File: config.mk
export PLATFORM = asap7
export DESIGN_NAME = uart_frame_assembler
export DESIGN_NICKNAME = d
export VERILOG_FILES = /design/src/rtl/uart_pkg.sv /design/src/rtl/uart_idle_timer.sv /design/src/rtl/uart_frame_assembler.sv
export SDC_FILE = /design/constraint.sdc
export NUM_CORES = 1
export LEC_CHECK = 0
export BUFFER_PORTS_ARGS = -buffer_cell BUFx2_ASAP7_75t_R
export CAP_MARGIN = 20
export CORE_MARGIN = 1.2
export CORE_UTILIZATION = 45
export CORNER = BC
export CTS_CLUSTER_SIZE = 10
export DETAILED_ROUTE_END_ITERATION = 8
export PLACE_DENSITY = 0.76
export RECOVER_POWER = 25
export SETUP_SLACK_MARGIN = 5.0
export SLEW_MARGIN = 20
export SYNTH_ARGS = -nofsm -noshare
export SYNTH_HDL_FRONTEND = slang
export SYNTH_SLANG_ARGS = --single-unit
File: constraint.sdc
# times in ps, capacitances in fF
create_clock -name CLK -period 483 [get_ports CLK]
set_input_delay 0 -clock CLK [delete_from_list [all_inputs] [get_ports CLK]]
set_output_delay 0 -clock CLK [all_outputs]
set_load 2 [all_outputs]
File: src/rtl/uart_pkg.sv
// ---------------------------------------------------------------------------
// uart_pkg
//  Shared definitions for the UART receive/transmit blocks.
//  Contents: byte width and the frame assembler state encoding.
// ---------------------------------------------------------------------------
package uart_pkg;

    localparam int unsigned UART_BYTE_W = 8;

    typedef enum logic [1:0] {
        ST_IDLE    = 2'd0,
        ST_COLLECT = 2'd1,
        ST_HOLD    = 2'd2
    } state_t;

endpackage

File: src/rtl/uart_idle_timer.sv
// ---------------------------------------------------------------------------
// uart_idle_timer
//  Counts enabled cycles since the last clear.
//  'expired' flags the TIMEOUT_CYCLES-th consecutive idle cycle.
//  TIMEOUT_CYCLES = 0 disables the timer.
// Ports:
//  CLK      in   system clock
//  RST      in   asynchronous active-high reset
//  clear    in   restart the count (activity seen this cycle)
//  enable   in   count this cycle; held at 0 while low
//  expired  out  this idle cycle is the last one allowed
// ---------------------------------------------------------------------------
module uart_idle_timer #(
    parameter int unsigned TIMEOUT_CYCLES = 50000
) (
    input  logic CLK,
    input  logic RST,
    input  logic clear,
    input  logic enable,
    output logic expired
);

    localparam int unsigned TMR_W    = (TIMEOUT_CYCLES == 0) ? 1 : $clog2(TIMEOUT_CYCLES + 1);
    localparam int unsigned TMR_LAST = (TIMEOUT_CYCLES == 0) ? 0 : TIMEOUT_CYCLES - 1;
    localparam bit          TMR_ON   = (TIMEOUT_CYCLES != 0);

    logic [TMR_W-1:0] r_tmr;

    // Saturating idle counter; the value k means k idle cycles have elapsed.
    always_ff @(posedge CLK or posedge RST) begin
        if (RST) begin
            r_tmr <= '0;
        end else if (clear || !enable) begin
            r_tmr <= '0;
        end else if (r_tmr != TMR_W'(TMR_LAST)) begin
            r_tmr <= r_tmr + TMR_W'(1);
        end
    end

    assign expired = TMR_ON && enable && !clear && (r_tmr == TMR_W'(TMR_LAST));

endmodule

File: src/rtl/uart_frame_assembler.sv
// ---------------------------------------------------------------------------
// uart_frame_assembler
//  Collects received UART bytes into one NUM_BYTES-wide frame word and
//  offers it on a valid/ready handshake. Partial frames are discarded
//  after an inter-byte idle timeout.
// Ports:
//  CLK, RST      clock, asynchronous active-high reset
//  BYTE_VALID    one-cycle strobe, BYTE_DATA valid
//  BYTE_DATA     received byte
//  FRAME_DATA    assembled frame, stable while FRAME_VALID
//  FRAME_VALID   frame available
//  FRAME_READY   consumer accepts frame (transfer = VALID & READY)
//  BYTE_COUNT    bytes held in the current partial frame
//  OVERFLOW      pulse: byte dropped while a frame was held
//  TIMEOUT_ERR   pulse: partial frame discarded on timeout
// ---------------------------------------------------------------------------
module uart_frame_assembler
    import uart_pkg::*;
#(
    parameter int unsigned NUM_BYTES      = 8,
    parameter bit          LSB_FIRST      = 1'b1,
    parameter int unsigned TIMEOUT_CYCLES = 50000,
    localparam int unsigned CNT_W         = $clog2(NUM_BYTES + 1),
    localparam int unsigned FRAME_W       = UART_BYTE_W * NUM_BYTES
) (
    input  logic                   CLK,
    input  logic                   RST,
    input  logic                   BYTE_VALID,
    input  logic [UART_BYTE_W-1:0] BYTE_DATA,
    output logic [FRAME_W-1:0]     FRAME_DATA,
    output logic                   FRAME_VALID,
    input  logic                   FRAME_READY,
    output logic [CNT_W-1:0]       BYTE_COUNT,
    output logic                   OVERFLOW,
    output logic                   TIMEOUT_ERR
);

    state_t               r_state;
    state_t               w_state_nxt;
    logic [CNT_W-1:0]     r_count,   w_count_nxt;
    logic [FRAME_W-1:0]   r_asm,     w_asm_nxt;
    logic [FRAME_W-1:0]   r_frame,   w_frame_nxt;
    logic                 r_fvalid,  w_fvalid_nxt;
    logic                 r_ovf,     w_ovf_nxt;
    logic                 r_tout,    w_tout_nxt;

    logic                 w_store;
    logic [CNT_W-1:0]     w_idx;
    logic [CNT_W-1:0]     w_lane;
    logic [FRAME_W-1:0]   w_base;
    logic [FRAME_W-1:0]   w_asm_wr;
    logic                 w_tmr_clear;
    logic                 w_tmr_en;
    logic                 w_expired;

    // Idle timer only runs between bytes of a partial frame.
    assign w_tmr_en    = (r_state == ST_COLLECT);
    assign w_tmr_clear = BYTE_VALID || (r_state != ST_COLLECT);

    uart_idle_timer #(
        .TIMEOUT_CYCLES (TIMEOUT_CYCLES)
    ) u_idle_timer (
        .CLK     (CLK),
        .RST     (RST),
        .clear   (w_tmr_clear),
        .enable  (w_tmr_en),
        .expired (w_expired)
    );

    // State register.
    always_ff @(posedge CLK or posedge RST) begin
        if (RST) begin
            r_state <= ST_IDLE;
        end else begin
            r_state <= w_state_nxt;
        end
    end

    // Next-state, byte store decode and output next values.
    always_comb begin
        w_state_nxt  = r_state;
        w_count_nxt  = r_count;
        w_asm_nxt    = r_asm;
        w_frame_nxt  = r_frame;
        w_fvalid_nxt = r_fvalid;
        w_ovf_nxt    = 1'b0;
        w_tout_nxt   = 1'b0;
        w_store      = 1'b0;
        w_idx        = '0;
        w_base       = '0;
        w_asm_wr     = '0;
        w_lane       = '0;

        case (r_state)
            ST_IDLE: begin
                if (BYTE_VALID) begin
                    w_store = 1'b1;
                end
            end
            ST_COLLECT: begin
                if (BYTE_VALID) begin
                    w_store = 1'b1;
                    w_idx   = r_count;
                    w_base  = r_asm;
                end else if (w_expired) begin
                    w_state_nxt = ST_IDLE;
                    w_count_nxt = '0;
                    w_asm_nxt   = '0;
                    w_tout_nxt  = 1'b1;
                end
            end
            ST_HOLD: begin
                if (FRAME_READY) begin
                    w_fvalid_nxt = 1'b0;
                    w_state_nxt  = ST_IDLE;
                    // A byte arriving in the transfer cycle starts the next frame.
                    w_store      = BYTE_VALID;
                end else if (BYTE_VALID) begin
                    w_ovf_nxt = 1'b1;
                end
            end
            default: begin
                w_state_nxt = ST_IDLE;
            end
        endcase

        // Byte index k maps to lane k, or to the mirrored lane for MSB-first frames.
        w_lane   = LSB_FIRST ? w_idx : (CNT_W'(NUM_BYTES - 1) - w_idx);
        w_asm_wr = w_base;
        for (int unsigned i = 0; i < NUM_BYTES; i++) begin
            if (w_lane == CNT_W'(i)) begin
                w_asm_wr[i*UART_BYTE_W +: UART_BYTE_W] = BYTE_DATA;
            end
        end

        if (w_store) begin
            if (w_idx == CNT_W'(NUM_BYTES - 1)) begin
                w_frame_nxt  = w_asm_wr;
                w_fvalid_nxt = 1'b1;
                w_asm_nxt    = '0;
                w_count_nxt  = '0;
                w_state_nxt  = ST_HOLD;
            end else begin
                w_asm_nxt   = w_asm_wr;
                w_count_nxt = w_idx + CNT_W'(1);
                w_state_nxt = ST_COLLECT;
            end
        end
    end

    // Datapath and output registers.
    always_ff @(posedge CLK or posedge RST) begin
        if (RST) begin
            r_count  <= '0;
            r_asm    <= '0;
            r_frame  <= '0;
            r_fvalid <= 1'b0;
            r_ovf    <= 1'b0;
            r_tout   <= 1'b0;
        end else begin
            r_count  <= w_count_nxt;
            r_asm    <= w_asm_nxt;
            r_frame  <= w_frame_nxt;
            r_fvalid <= w_fvalid_nxt;
            r_ovf    <= w_ovf_nxt;
            r_tout   <= w_tout_nxt;
        end
    end

    assign FRAME_DATA  = r_frame;
    assign FRAME_VALID = r_fvalid;
    assign BYTE_COUNT  = r_count;
    assign OVERFLOW    = r_ovf;
    assign TIMEOUT_ERR = r_tout;

endmodule

### Yosys cells after proc, flatten, opt, wreduce, memory -nomap -nowiden

Index checks and enable logic that the tools add are counted.

* add/subtract/negate cells: 2
* equal/unequal tests: 17
* multiplexer cells: 42
* reductions and logical operators: 15

Operator list (count)
* 64-bit 2-to-1 mux: 7
* 8-bit 2-to-1 mux: 8
* 16-bit 2-to-1 mux: 2
* 4-bit 2-to-1 mux: 7
* 16-bit by 1-bit adder with 16-bit output (second input constant): 1
* 16-bit == test (second input constant): 1
* 4-bit by 3-bit == test with 1-bit output (second input constant): 4
* 16-bit inequality test (second input constant): 1
* 1-bit 2-to-1 mux: 11
* 2-bit 2-to-1 mux: 5
* 3-bit inequality test (second input constant): 3
* 4-bit by 2-bit == test with 1-bit output (second input constant): 2
* 2-bit case mux with 3 select lines: 1
* 2-bit nonzero test: 3
* 4-bit by 1-bit adder with 4-bit output (second input constant): 1
* 4-bit by 1-bit == test with 1-bit output (second input constant): 1
* 4-bit zero test: 1
* 2-bit by 1-bit inequality test with 1-bit output (second input constant): 2
* 4-bit AND reduction: 1
* 3-bit AND reduction: 1
* 2-bit by 1-bit == test with 1-bit output (second input constant): 1
* 2-bit == test (second input constant): 1
* 1-bit logical AND: 2
* 1-bit zero test: 2
* other kinds (6): 7

* flip-flop bits (word level): 153
* output and inout bits: 71
* word-level logic and storage cells: 84

### Depth between registers and ports, before layout

Gate-level depths: netlist (run 1).

* depth after elaboration: 9
* mapped depth: 9

### Cells and area by module

From an unflattened synthesis (run 1), not the netlist that was laid out.

* cell total of the unflattened synthesis: 671
* area, all modules: 101.754 um2

Modules (own cells, without submodules)
* uart_frame_assembler: times used 1, cells each 586, area each 89.011 um2
* uart_idle_timer: times used 1, cells each 85, area each 12.743 um2

### Least setup slack after synthesis (run 1)

OpenSTA, ideal clock, no wires.

* kind: flip-flop to flip-flop
* from: register u_idle_timer.r_tmr[0]
* to: register u_idle_timer.r_tmr[14]
* arrival: 211.1 ps
* data required time: 468.2 ps
* path slack: 257.1 ps
* cell stages (with the launch flop): 7
* buffers on the path: 1
* clock period less this slack: 225.9 ps
* path through: DFFASRHQNx1 > OR5x1 > OR5x1 > BUFx6f > OR4x2 > OAI21x1 > OA211x2

* cells in the longest elaborated chain, start to end: 3
* elaborated cells between the ends (all ways): 5
* those cells by class: add/sub (1); eq/ne (1); mux (2); reduce/logical (1)

RTL lines
* start, declared: line uart_idle_timer.sv:27 `logic [TMR_W-1:0] r_tmr;`
* start signal, assigned: line uart_idle_timer.sv:36 `r_tmr <= r_tmr + TMR_W'(1);`
* 16-bit by 1-bit adder with 16-bit output: line uart_idle_timer.sv:36
* 16-bit 2-to-1 mux: line uart_idle_timer.sv:35 `end else if (r_tmr != TMR_W'(TMR_LAST)) begin`
* 16-bit 2-to-1 mux: line uart_idle_timer.sv:33 `end else if (clear || !enable) begin`

Parallel ways exist; a longest one is shown, timed or not. The select of a mux whose other input is x is not followed.
A chain may end at the register's enable or synchronous reset.

### Worst setup path in the final report (run 1)

* from: register r_count[2] (netlist: BYTE_COUNT[2])
* to: register r_frame[52] (netlist: FRAME_DATA[52])

* cells in the longest elaborated chain, start to end: 4
* elaborated cells between the ends (all ways): 6
* those cells by class: eq/ne (2); mux (3); reduce/logical (1)

RTL lines
* start, declared: line uart_frame_assembler.sv:40 `logic [CNT_W-1:0] r_count, w_count_nxt;`
* start signal, assigned: line uart_frame_assembler.sv:161 `r_count <= w_count_nxt;`
* 4-bit 2-to-1 mux *: line uart_frame_assembler.sv:101 `if (BYTE_VALID) begin`
* 4-bit 2-to-1 mux *: line uart_frame_assembler.sv:94 `case (r_state)`
* 4-bit by 3-bit == test with 1-bit output, on equally long branches: line uart_frame_assembler.sv:131, uart_frame_assembler.sv:137
* 8-bit 2-to-1 mux / 2-bit AND reduction (equally long branches)
* end signal, assigned: line uart_frame_assembler.sv:163 `r_frame <= w_frame_nxt;`
* end, declared: line uart_frame_assembler.sv:42 `logic [FRAME_W-1:0] r_frame, w_frame_nxt;`

Every way passes the cells marked *; elsewhere a longest branch is shown, timed or not.

==> PnR_summary.wiki, run 1 <==
{| class="wikitable"
! Metric !! Value
|-
| Clock latency on the worst-skew pair || 63 ps
|-
| Die area || 317.9 um^2
|-
| Capturing point of the worst reg2reg path || FRAME_DATA[52]$_DFFE_PP0P_
|-
| Ys async rst share || 1.000
|-
| Share of the yosys chip area belonging to registers || 0.5129
|-
| Measured slew at the worst slew-check pin || 236.8 ps
|-
| Total negative slack for setup checks || 0 ps
|-
| Leakage Power || 60.55 nW
|-
| Final-stage net count || 986
|-
| Via count || 7628
|-
| Number of DRC violations after detailed-routing iteration 0 || 224
|-
| Global placer's final weighted congestion || 0.5423
|-
| CTS HTree Levels || 4
|-
| IR drop worst, VDD || 4.080 mV
|-
| Clock Skews || 4.282 ps
|-
| Mean Syn Cell Area || 0.1448 um^2
|-
| Synth warn || 1
|-
| Instance area after placement || 119.1 um^2
|-
| TritonRoute pass-1 iters || 4
|-
| Total M4 wirelength after detailed routing || 295 um
|-
| Placed wire-length estimate || 1374 um
|-
| TritonCTS clock tree || built
|-
| Input/output buffers || 82
|-
| Slowest cell delay on critical path || 73 ps
|-
| Std cell rows || 56
|-
| Critical Path Start || BYTE_COUNT[2]$_DFFE_PP0P_
|-
| Design Area, Final || 126.6 um^2
|-
| Status || finished clean
|-
| Vias in the first global route || 6739
|-
| Yosys top cell area share || 0.5129
|-
| Number of CTS-inserted buffers || 17
|-
| Max Freq || 3109 MHz
|-
| Flop2flop setup slack || 161 ps
|-
| Initial core utilization || 0.4621
|-
| Wire length of the first global-routing pass || 3508 um
|-
| Element type at the critical path end || flip-flop
|-
| Number of vias per cell || 6.947
|-
| Highest net fanout along the worst path || 47
|-
| CTS Root Buffer Type || BUFx4_ASAP7_75t_R
|-
| Fraction of the cycle the final worst path needs || 0.6658
|-
| Number of buffers between clock root and the deepest sink || 2
|-
| Top cell family by delay on the critical path || simple AND/OR/NAND/NOR gates
|-
| Combined area of all synthesized cells || 107.2 um^2
|-
| Core region area || 231.9 um^2
|-
| Most common cell in the synthesized netlist || DFFASRHQNx1_ASAP7_75t_R
|-
| Area occupied by multi-input gates || 41.76 um^2
|-
| Grt total ovfl || 0
|-
| Net switching component of the power || 0.5249 mW
|-
| Highest Signal Layer || M6
|-
| Leading area contributor after synthesis || DFFASRHQNx1_ASAP7_75t_R
|-
| Number of max-slew violations in the final report || 0
|-
| Count of filler cells inserted in the layout || 1227
|-
| Reg-to-reg startpoint || BYTE_COUNT[2]$_DFFE_PP0P_
|-
| Diode insertion count for antenna repair || 0
|-
| Critical path class || flip-flop to flip-flop
|-
| Fraction of power spent switching nets || 0.3305
|-
| Max-Slew Margin vs Limit || 0.2601
|-
| Layout cell share with drive strength beyond 1 || 0.2961
|-
| Detailed-route wire length || 2217 um
|-
| Pwr dens || 12540 nW/um^2
|-
| Worst EP required || 530 ps
|-
| Number of design rule violations left after detail routing || 0
|-
| Final count of hold timing violations || 0
|-
| Boundary pin count || 83
|-
| Maximum number of pins on one net before global-route repair || 69
|-
| Number of cells produced by synthesis || 740
|-
| Number of setup violations in the final report || 0
|-
| Most frequently used flop master after synthesis || DFFASRHQNx1_ASAP7_75t_R
|-
| Post-route minimum period || 321.6 ps
|-
| DR WL M3 || 1066 um
|-
| Library cell contributing the largest single delay on the critical path || OR3x4_ASAP7_75t_R
|-
| Count of cells along the worst hold path || 5
|-
| HP Class || input pin to flip-flop
|-
| Antenna violation net count after detailed routing || 0
|-
| Cells along the critical path || INVx2 > NAND2x1 > OR3x4 > BUFx3 > NAND2x1 > OA21x2
|-
| Layout-stage area growth over the synthesis result || 18.16%
|-
| Global router's overall resource usage || 0.08505
|-
| RSZ-0062 raised after global routing || false
|-
| Number of register bits inferred by synthesis || 145
|-
| Register-to-Register Path Depth || 6
|-
| Most frequent cells after synthesis || DFFASRHQNx1_ASAP7_75t_R, INVx1_ASAP7_75t_R, NAND2x1_ASAP7_75t_R
|-
| Flop pwr share || 0.399
|-
| Count of different cell masters after synthesis || 36
|-
| Final Total Pwr || 1.588 mW
|-
| Seq. cell area || 54.97 um^2
|-
| Die outline height || 17.83 um
|-
| Worst path arrival time || 369 ps
|-
| Number of clock sinks seen by CTS || 145
|-
| End point of the critical path || FRAME_DATA[52]$_DFFE_PP0P_
|-
| Max-capacitance violation count || 0
|-
| Worst path bufs/invs || 2
|-
| Number of stages on the worst setup path || 6
|-
| Critical path launch point type || flip-flop
|-
| Average wire per cell in the routed design || 2.019 um
|-
| Proportion of power drawn by the clock network || 0.273
|-
| Horizontal die dimension || 17.83 um
|-
| Reg clk slew, reported paths || 13 ps
|-
| Design internal power || 1.063 mW
|-
| Leading post-synthesis cells by cell area || DFFASRHQNx1_ASAP7_75t_R, NAND2x1_ASAP7_75t_R, OA21x2_ASAP7_75t_R
|-
| Relative contribution of combinational cells to total power || 0.327
|-
| Routed M2 length || 799 um
|-
| Cell type with the highest occurrence count on the critical path || NAND2x1_ASAP7_75t_R
|-
| Post-CTS resize count || 0
|}
cell usage in the layout, fill, tap and decap left out, types with 9 or more instances in the layout:
cell,Yosys,layout
AND3x1_ASAP7_75t_R,22,22
BUFx2_ASAP7_75t_R,45,127
AO21x1_ASAP7_75t_R,56,56
NAND2x1_ASAP7_75t_R,86,86
AOI21x1_ASAP7_75t_R,10,10
INVx1_ASAP7_75t_R,135,135
AO22x1_ASAP7_75t_R,40,40
OAI21x1_ASAP7_75t_R,21,21
OA211x2_ASAP7_75t_R,51,51
BUFx10_ASAP7_75t_R,0,16
AO32x1_ASAP7_75t_R,9,9
DFFASRHQNx1_ASAP7_75t_R,145,145
OA21x2_ASAP7_75t_R,60,60
TIEHIx1_ASAP7_75t_R,1,145
worst reg2reg max path, stage delays in order (launching register included):
cell	delay, ps
DFFASRHQNx1_ASAP7_75t_R	64
INVx2_ASAP7_75t_R	21
NAND2x1_ASAP7_75t_R	42
OR3x4_ASAP7_75t_R	75
BUFx3_ASAP7_75t_R	52
NAND2x1_ASAP7_75t_R	35
OA21x2_ASAP7_75t_R	18
registers in the layout, indices dropped and copies added (netlist names):
register            cells
u_idle_timer.r_tmr     16
FRAME_DATA             64
BYTE_COUNT              4
r_state                 2
FRAME_VALID             1
TIMEOUT_ERR             1
r_asm                  56
OVERFLOW                1
power by group through the flow:
stage                     registers (mW)  clock network (mW)  logic [mW]
after floorplan                    0.629                   0       0.383
after global placement             0.643                   0       0.512
after detailed placement           0.642                   0       0.517
after CTS                          0.635               0.437       0.527
after global routing               0.643               0.451       0.550
final                              0.634               0.434       0.520
layout make-up:
cell class                      count  share of cell area
Sequential cell                   145              0.4341
Multi-Input combinational cell    401              0.3298
Tap cell                          112             0.02579
Clock inverter                      8            0.004951
Clock buffer                       23             0.03385
Tie cell                          145             0.05009
Inverter                          137             0.04755
Timing Repair Buffer              127             0.07392
cell families after synthesis:
logic type | count (synthesis) | synth area share
simple gates | 150 | 0.1324
xor+xnor | 3 | 0.004626
compound gates | 248 | 0.2522
buf+inv | 193 | 0.09741
other cells | 1 | 0.0004082
flops | 145 | 0.5129
per-layer routing:
| metal | global-route usage | vias up |
|---|---|---|
| M1 | - | 2790 |
| M2 | 0.2098 | 4228 |
| M3 | 0.1645 | 533 |
| M4 | 0.02326 | 75 |
| M5 | 0.02093 | 2 |
| M6 | 0 | 0 |
| M7 | 0 | - |
worst min path at each step:
stage / slack [ps] / start / endpoint
6_report: 1 / BYTE_DATA[6] / FRAME_DATA[14]$_DFFE_PP0P_
5_1_grt: 0.6 / BYTE_DATA[1] / FRAME_DATA[41]$_DFFE_PP0P_
4_1_cts: 0.7 / BYTE_DATA[6] / FRAME_DATA[14]$_DFFE_PP0P_
3_5_place_dp: 17 / RST / FRAME_DATA[50]$_DFFE_PP0P_
3_3_place_gp: 23 / FRAME_READY / r_state[1]$_DFFE_PP0P_
2_1_floorplan: 7 / FRAME_READY / r_state[1]$_DFFE_PP0P_
stage by stage:
step | util | worst slack, ps | hold slack, ps | cells
after floorplan | - | 211.8 | 7.099 | 884
after global placement | 0.5125 | 169.6 | 22.52 | 1026
after detailed placement | 0.5138 | 164.2 | 17.21 | 1027
after CTS | 0.5476 | 159.0 | 0.6946 | 1098
after global routing | 0.5461 | 147.8 | 0.6252 | 1098
final | 0.5461 | 161.4 | 1.051 | 1098
timing repair:
| item | CTS | global route |
|---|---|---|
| endpoints found under the hold margin | 204 | 0 |
| setup buffers | 0 | 0 |
| hold buffers | 40 | 0 |
Note: power is estimated with default switching activity, not from simulation.
==> run 2: changes to the inputs <==
- clock period: 483 -> 319 ps (I/O delays scaled with it)
==> PnR_summary.wiki, run 2 (same netlist as run 1, synthesis figures left out) <==
{| class="wikitable"
! Metric !! Value
|-
| Core region area || 231.9 um^2
|-
| Worst path bufs/invs || 2
|-
| Via count || 7679
|-
| Number of CTS-inserted buffers || 17
|-
| Max-Slew Margin vs Limit || -0.3094
|-
| HP Class || input pin to flip-flop
|-
| Leakage Power || 62.11 nW
|-
| Horizontal die dimension || 17.83 um
|-
| Number of setup violations in the final report || 0
|-
| Clock latency on the worst-skew pair || 64 ps
|-
| Number of buffers between clock root and the deepest sink || 2
|-
| Number of stages on the worst setup path || 6
|-
| Hold path startpoint || BYTE_DATA[7]
|-
| Max Freq || 3519 MHz
|-
| Total negative slack for setup checks || 0 ps
|-
| Initial core utilization || 0.4621
|-
| Measured slew at the worst slew-check pin || 419.0 ps
|-
| Failing checks || capacitance limit, slew limit
|-
| Layout cell share with drive strength beyond 1 || 0.3032
|-
| Maximum number of pins on one net before global-route repair || 60
|-
| Grt total ovfl || 0
|-
| Layout-stage area growth over the synthesis result || 19.40%
|-
| Library cell contributing the largest single delay on the critical path || OR3x4_ASAP7_75t_R
|-
| Final count of hold timing violations || 0
|-
| Max FFs per register || 64
|-
| Die area || 317.9 um^2
|-
| Number of max-slew violations in the final report || 60
|-
| Critical Path Start || r_state[1]$_DFFE_PP0P_
|-
| Critical path class || flip-flop to flip-flop
|-
| Design Area, Final || 128.0 um^2
|-
| Register-to-Register Path Depth || 6
|-
| Pwr dens || 19200 nW/um^2
|-
| Clock Skews || 5.870 ps
|-
| Boundary pin count || 83
|-
| Wire length of the first global-routing pass || 3555 um
|-
| Seq. cell area || 54.97 um^2
|-
| CTS Root Buffer Type || BUFx4_ASAP7_75t_R
|-
| Number of vias per cell || 6.931
|-
| Fraction of the cycle the final worst path needs || 0.8907
|-
| Worst path arrival time || 331 ps
|-
| CTS HTree Levels || 4
|-
| Reg clk slew, reported paths || 12 ps
|-
| Reg-to-reg startpoint || r_state[1]$_DFFE_PP0P_
|-
| Critical path launch point type || flip-flop
|-
| Global placer's final weighted congestion || 0.5524
|-
| Placed wire-length estimate || 1446 um
|-
| Std cell rows || 56
|-
| Global router's overall resource usage || 0.08611
|-
| Die outline height || 17.83 um
|-
| Antenna violation net count after detailed routing || 0
|-
| Element type at the critical path end || flip-flop
|-
| Count of cells along the worst hold path || 5
|-
| Slowest cell delay on critical path || 66 ps
|-
| Count of filler cells inserted in the layout || 1175
|-
| TritonRoute pass-1 iters || 4
|-
| Final-stage net count || 996
|-
| Number of DRC violations after detailed-routing iteration 0 || 159
|-
| Max-capacitance violation count || 1
|-
| Diode insertion count for antenna repair || 0
|-
| Number of clock sinks seen by CTS || 145
|-
| IR drop worst, VDD || 6.248 mV
|-
| Post-route minimum period || 284.1 ps
|-
| TritonCTS clock tree || built
|-
| Final Total Pwr || 2.457 mW
|-
| Area occupied by multi-input gates || 41.76 um^2
|-
| Number of design rule violations left after detail routing || 0
|-
| RSZ-0062 raised after global routing || false
|-
| Vias in the first global route || 6756
|-
| Leading cell types in the layout, fill and taps excluded || DFFASRHQNx1_ASAP7_75t_R, TIEHIx1_ASAP7_75t_R, INVx1_ASAP7_75t_R
|-
| Detailed-route wire length || 2260 um
|-
| Average wire per cell in the routed design || 2.040 um
|-
| Status || complete, but fails checks
|-
| Post-Route Hold Slack || 1.384 ps
|-
| Cells along the critical path || INVx1 > OR3x1 > OR3x4 > BUFx3 > NAND2x1 > OA21x2
|-
| Worst EP required || 365 ps
|-
| Highest net fanout along the worst path || 41
|-
| Instance area after placement || 119.8 um^2
|-
| Input/output buffers || 82
|-
| Top cell family by delay on the critical path || simple AND/OR/NAND/NOR gates
|}
-- run 2: changes by cell type in the layout (fill, tap and decap cells not counted) --
cell / delta
BUFx3_ASAP7_75t_R: +9
BUFx8_ASAP7_75t_R: +4
BUFx2_ASAP7_75t_R: -3
BUFx6f_ASAP7_75t_R: +1
INVx4_ASAP7_75t_R: -1
-- run 2: per-stage QoR --
stage	utilization	instances	setup slack, ps
finish	0.5518	1108	34.85
global route	0.5518	1108	29.21
floorplan	-	884	47.83
global placement	0.5165	1036	55.88
detailed placement	0.5165	1036	51.80
CTS	0.5523	1108	44.36
-- run 2: power by group --
part	internal, mW	switching (mW)
logic	0.412	0.385
clock network	0.426	0.271
registers	0.821	0.141
-- run 2: cell type report --
| class | instances | share of cell area |
|---|---|---|
| repair buffers | 137 | 0.08045 |
| inverters | 137 | 0.04706 |
| well taps | 112 | 0.02552 |
| clock buffers | 24 | 0.03726 |
| multi-input cells | 401 | 0.3263 |
| flip-flops and latches | 145 | 0.4296 |
| clock inverters | 7 | 0.004216 |
| tie cells | 145 | 0.04957 |
-- run 2: worst register-to-register path, stage delays in order, from the launching register on --
cell	delay, ps
DFFASRHQNx1_ASAP7_75t_R	53
INVx1_ASAP7_75t_R	22
OR3x1_ASAP7_75t_R	42
OR3x4_ASAP7_75t_R	66
BUFx3_ASAP7_75t_R	54
NAND2x1_ASAP7_75t_R	12
OA21x2_ASAP7_75t_R	17
-- run 2: final timing paths --
check / end / slack (ps)
setup / recovery: FRAME_DATA[27]$_DFFE_PP0P_ / 35
max in group asynchronous: r_asm[12]$_DFFE_PP0P_ / 112
setup reg to reg: FRAME_DATA[27]$_DFFE_PP0P_ / 35
hold reg to reg: r_asm[30]$_DFFE_PP0P_ / 38
min in group asynchronous: FRAME_DATA[44]$_DFFE_PP0P_ / 75
hold / removal: FRAME_DATA[39]$_DFFE_PP0P_ / 1
-- run 2: timing repair --
item	in CTS	in global routing
gates resized for setup	0	0
hold buffers	41	0
setup buffers	0	0
endpoints found under the hold margin	189	0
-- run 2: metal layers --
| metal | vias up | part of all wire | track usage | wire length (um) |
|---|---|---|---|---|
| M7 | - | 0 | 0 | 0 |
| M6 | 0 | 0 | 0 | 0 |
| M5 | 0 | 0.022 | 0.01942 | 49 |
| M4 | 71 | 0.12 | 0.02326 | 271 |
| M3 | 510 | 0.49 | 0.1683 | 1106 |
| M2 | 4288 | 0.37 | 0.2121 | 832 |
| M1 | 2810 | - | - | - |
==> run 3: changes to the inputs <==
- CORE_MARGIN: 1.2 -> not set
- PLACE_DENSITY: 0.76 -> 0.79
- clock period: 319 -> 260 ps (I/O delays scaled with it)
==> PnR_summary.wiki, run 3 (same netlist as run 1, synthesis figures left out) <==
{| class="wikitable"
! Metric !! Value
|-
| Max-capacitance violation count || 0
|-
| Clock Skews || 4.587 ps
|-
| Post-CTS resize count || 0
|-
| Boundary pin count || 83
|-
| Die area || 303.8 um^2
|-
| Core region area || 232.7 um^2
|-
| Worst path arrival time || 290 ps
|-
| Grt total ovfl || 0
|-
| Reg clk slew, reported paths || 12 ps
|-
| Number of vias per cell || 6.949
|-
| Fraction of the cycle the final worst path needs || 0.9332
|-
| IR drop worst, VDD || 8.665 mV
|-
| Placed wire-length estimate || 1420 um
|-
| Global router's overall resource usage || 0.09147
|-
| RSZ-0062 raised after global routing || false
|-
| Number of max-slew violations in the final report || 0
|-
| Number of clock sinks seen by CTS || 145
|-
| Number of buffers between clock root and the deepest sink || 2
|-
| Input/output buffers || 82
|-
| Register-to-Register Path Depth || 6
|-
| Net switching component of the power || 0.9826 mW
|-
| Post-Route Hold Slack || 3.875 ps
|-
| Status || finished clean
|-
| Proportion of power drawn by the clock network || 0.264
|-
| Leading cell types in the layout, fill and taps excluded || DFFASRHQNx1_ASAP7_75t_R, TIEHIx1_ASAP7_75t_R, INVx1_ASAP7_75t_R
|-
| HP Class || input pin to flip-flop
|-
| Number of design rule violations left after detail routing || 0
|-
| CTS HTree Levels || 4
|-
| Detailed-route wire length || 2261 um
|-
| Reg-to-reg startpoint || r_state[1]$_DFFE_PP0P_
|-
| Max-Slew Margin vs Limit || 0.04938
|-
| Max Freq || 4121 MHz
|-
| Initial core utilization || 0.4605
|-
| Hold path startpoint || BYTE_VALID
|-
| Number of setup violations in the final report || 0
|-
| Count of filler cells inserted in the layout || 1214
|-
| Non-filler instance count after layout || 1118
|-
| Final WS setup || 17.37 ps
|-
| Leakage Power || 63.08 nW
|-
| Vias in the first global route || 6857
|-
| Fraction of power spent switching nets || 0.3338
|-
| Final count of hold timing violations || 0
|-
| Clock latency on the worst-skew pair || 62 ps
|-
| Design internal power || 1.961 mW
|-
| Number of CTS-inserted buffers || 17
|-
| Capturing point of the worst reg2reg path || FRAME_DATA[32]$_DFFE_PP0P_
|-
| Flop2flop setup slack || 17 ps
|-
| TritonRoute pass-1 iters || 4
|-
| Max FFs per register || 64
|-
| Average wire per cell in the routed design || 2.022 um
|-
| TritonCTS clock tree || built
|-
| Worst slack, placed || 28.02 ps
|-
| Count of cells along the worst hold path || 6
|-
| CTS Root Buffer Type || BUFx4_ASAP7_75t_R
|-
| Post-route minimum period || 242.6 ps
|-
| Final-stage net count || 1006
|-
| Total negative slack for setup checks || 0 ps
|-
| Antenna violation net count after detailed routing || 0
|-
| Maximum number of pins on one net before global-route repair || 86
|-
| Area occupied by multi-input gates || 41.76 um^2
|-
| Hold Crit Endpoint || BYTE_COUNT[0]$_DFFE_PP0P_
|-
| Measured slew at the worst slew-check pin || 304.2 ps
|-
| Layout-stage area growth over the synthesis result || 19.81%
|-
| Worst EP required || 307 ps
|-
| Highest net fanout along the worst path || 25
|-
| Wire length of the first global-routing pass || 3579 um
|-
| Critical path class || flip-flop to flip-flop
|-
| Via count || 7769
|-
| Horizontal die dimension || 17.43 um
|-
| Relative contribution of combinational cells to total power || 0.337
|-
| Seq. cell area || 54.97 um^2
|-
| Critical path launch point type || flip-flop
|-
| Element type at the critical path end || flip-flop
|-
| Final Total Pwr || 2.943 mW
|-
| Die outline height || 17.43 um
|-
| Pwr dens || 22920 nW/um^2
|-
| Flop pwr share || 0.398
|-
| Diode insertion count for antenna repair || 0
|-
| Number of DRC violations after detailed-routing iteration 0 || 264
|-
| Layout cell share with drive strength beyond 1 || 0.3101
|-
| Total of hold buffers inserted after clock tree synthesis || 37
|-
| Cell count after placement || 1048
|-
| Global placer's final weighted congestion || 0.5702
|-
| Number of buffers added for setup after CTS || 0
|-
| Std cell rows || 56
|}
run 3: cell count changes in the layout (fill, tap and decap cells not counted), sizes merged:
cell | before | now
INV | 144 | 145
BUF | 161 | 170
run 3: cell type report:
type	count	share of cell area
sequential	145	0.4281
clock inverter	8	0.005224
timing repair buffer	147	0.08801
tap	112	0.02544
inverter	137	0.04690
clock buffer	23	0.03168
multi-input combinational	401	0.3252
tie	145	0.04940
run 3: power by group through the flow:
| stage | clock network (mW) | registers, mW | logic, mW |
|---|---|---|---|
| 6_report | 0.778 | 1.17 | 0.993 |
| 5_1_grt | 0.808 | 1.19 | 1.04 |
| 4_1_cts | 0.781 | 1.17 | 1.00 |
| 3_5_place_dp | 0 | 1.18 | 0.984 |
| 3_3_place_gp | 0 | 1.19 | 0.973 |
| 2_1_floorplan | 0 | 1.16 | 0.712 |
run 3: metrics by stage:
| step | util | area, um^2 |
|---|---|---|
| after floorplan | - | 113.5 |
| after global placement | 0.5197 | 120.9 |
| after detailed placement | 0.5197 | 120.9 |
| after CTS | 0.5516 | 128.4 |
| after global routing | 0.5518 | 128.4 |
| final | 0.5518 | 128.4 |
run 3: worst max path at each step:
stage / slack (ps) / end / start
detailed placement: 28 / FRAME_DATA[10]$_DFFE_PP0P_ / r_state[1]$_DFFE_PP0P_
global route: 13 / FRAME_DATA[32]$_DFFE_PP0P_ / r_state[1]$_DFFE_PP0P_
CTS: 25 / FRAME_DATA[10]$_DFFE_PP0P_ / r_state[1]$_DFFE_PP0P_
floorplan: 34 / u_idle_timer.r_tmr[14]$_DFFE_PP0P_ / u_idle_timer.r_tmr[0]$_DFFE_PP0P_
global placement: 32 / FRAME_DATA[10]$_DFFE_PP0P_ / r_state[1]$_DFFE_PP0P_
finish: 17 / FRAME_DATA[32]$_DFFE_PP0P_ / r_state[1]$_DFFE_PP0P_
run 3: critical path: stages (launching register included):
cell and delay, ps:
DFFASRHQNx1_ASAP7_75t_R 53, INVx1_ASAP7_75t_R 22, OR3x1_ASAP7_75t_R 27, OR3x4_ASAP7_75t_R 50
BUFx6f_ASAP7_75t_R 31, NAND2x1_ASAP7_75t_R 11, OA21x2_ASAP7_75t_R 17
run 3: layer usage:
metal | part of all wire | GRT usage | routed length [um] | vias up
M1 | - | - | - | 2830
M2 | 0.35 | 0.2260 | 788 | 4302
M3 | 0.49 | 0.1790 | 1112 | 587
M4 | 0.14 | 0.02973 | 324 | 50
M5 | 0.015 | 0.01484 | 35 | 0
M6 | 0 | 0 | 0 | 0
M7 | 0 | 0 | 0 | -
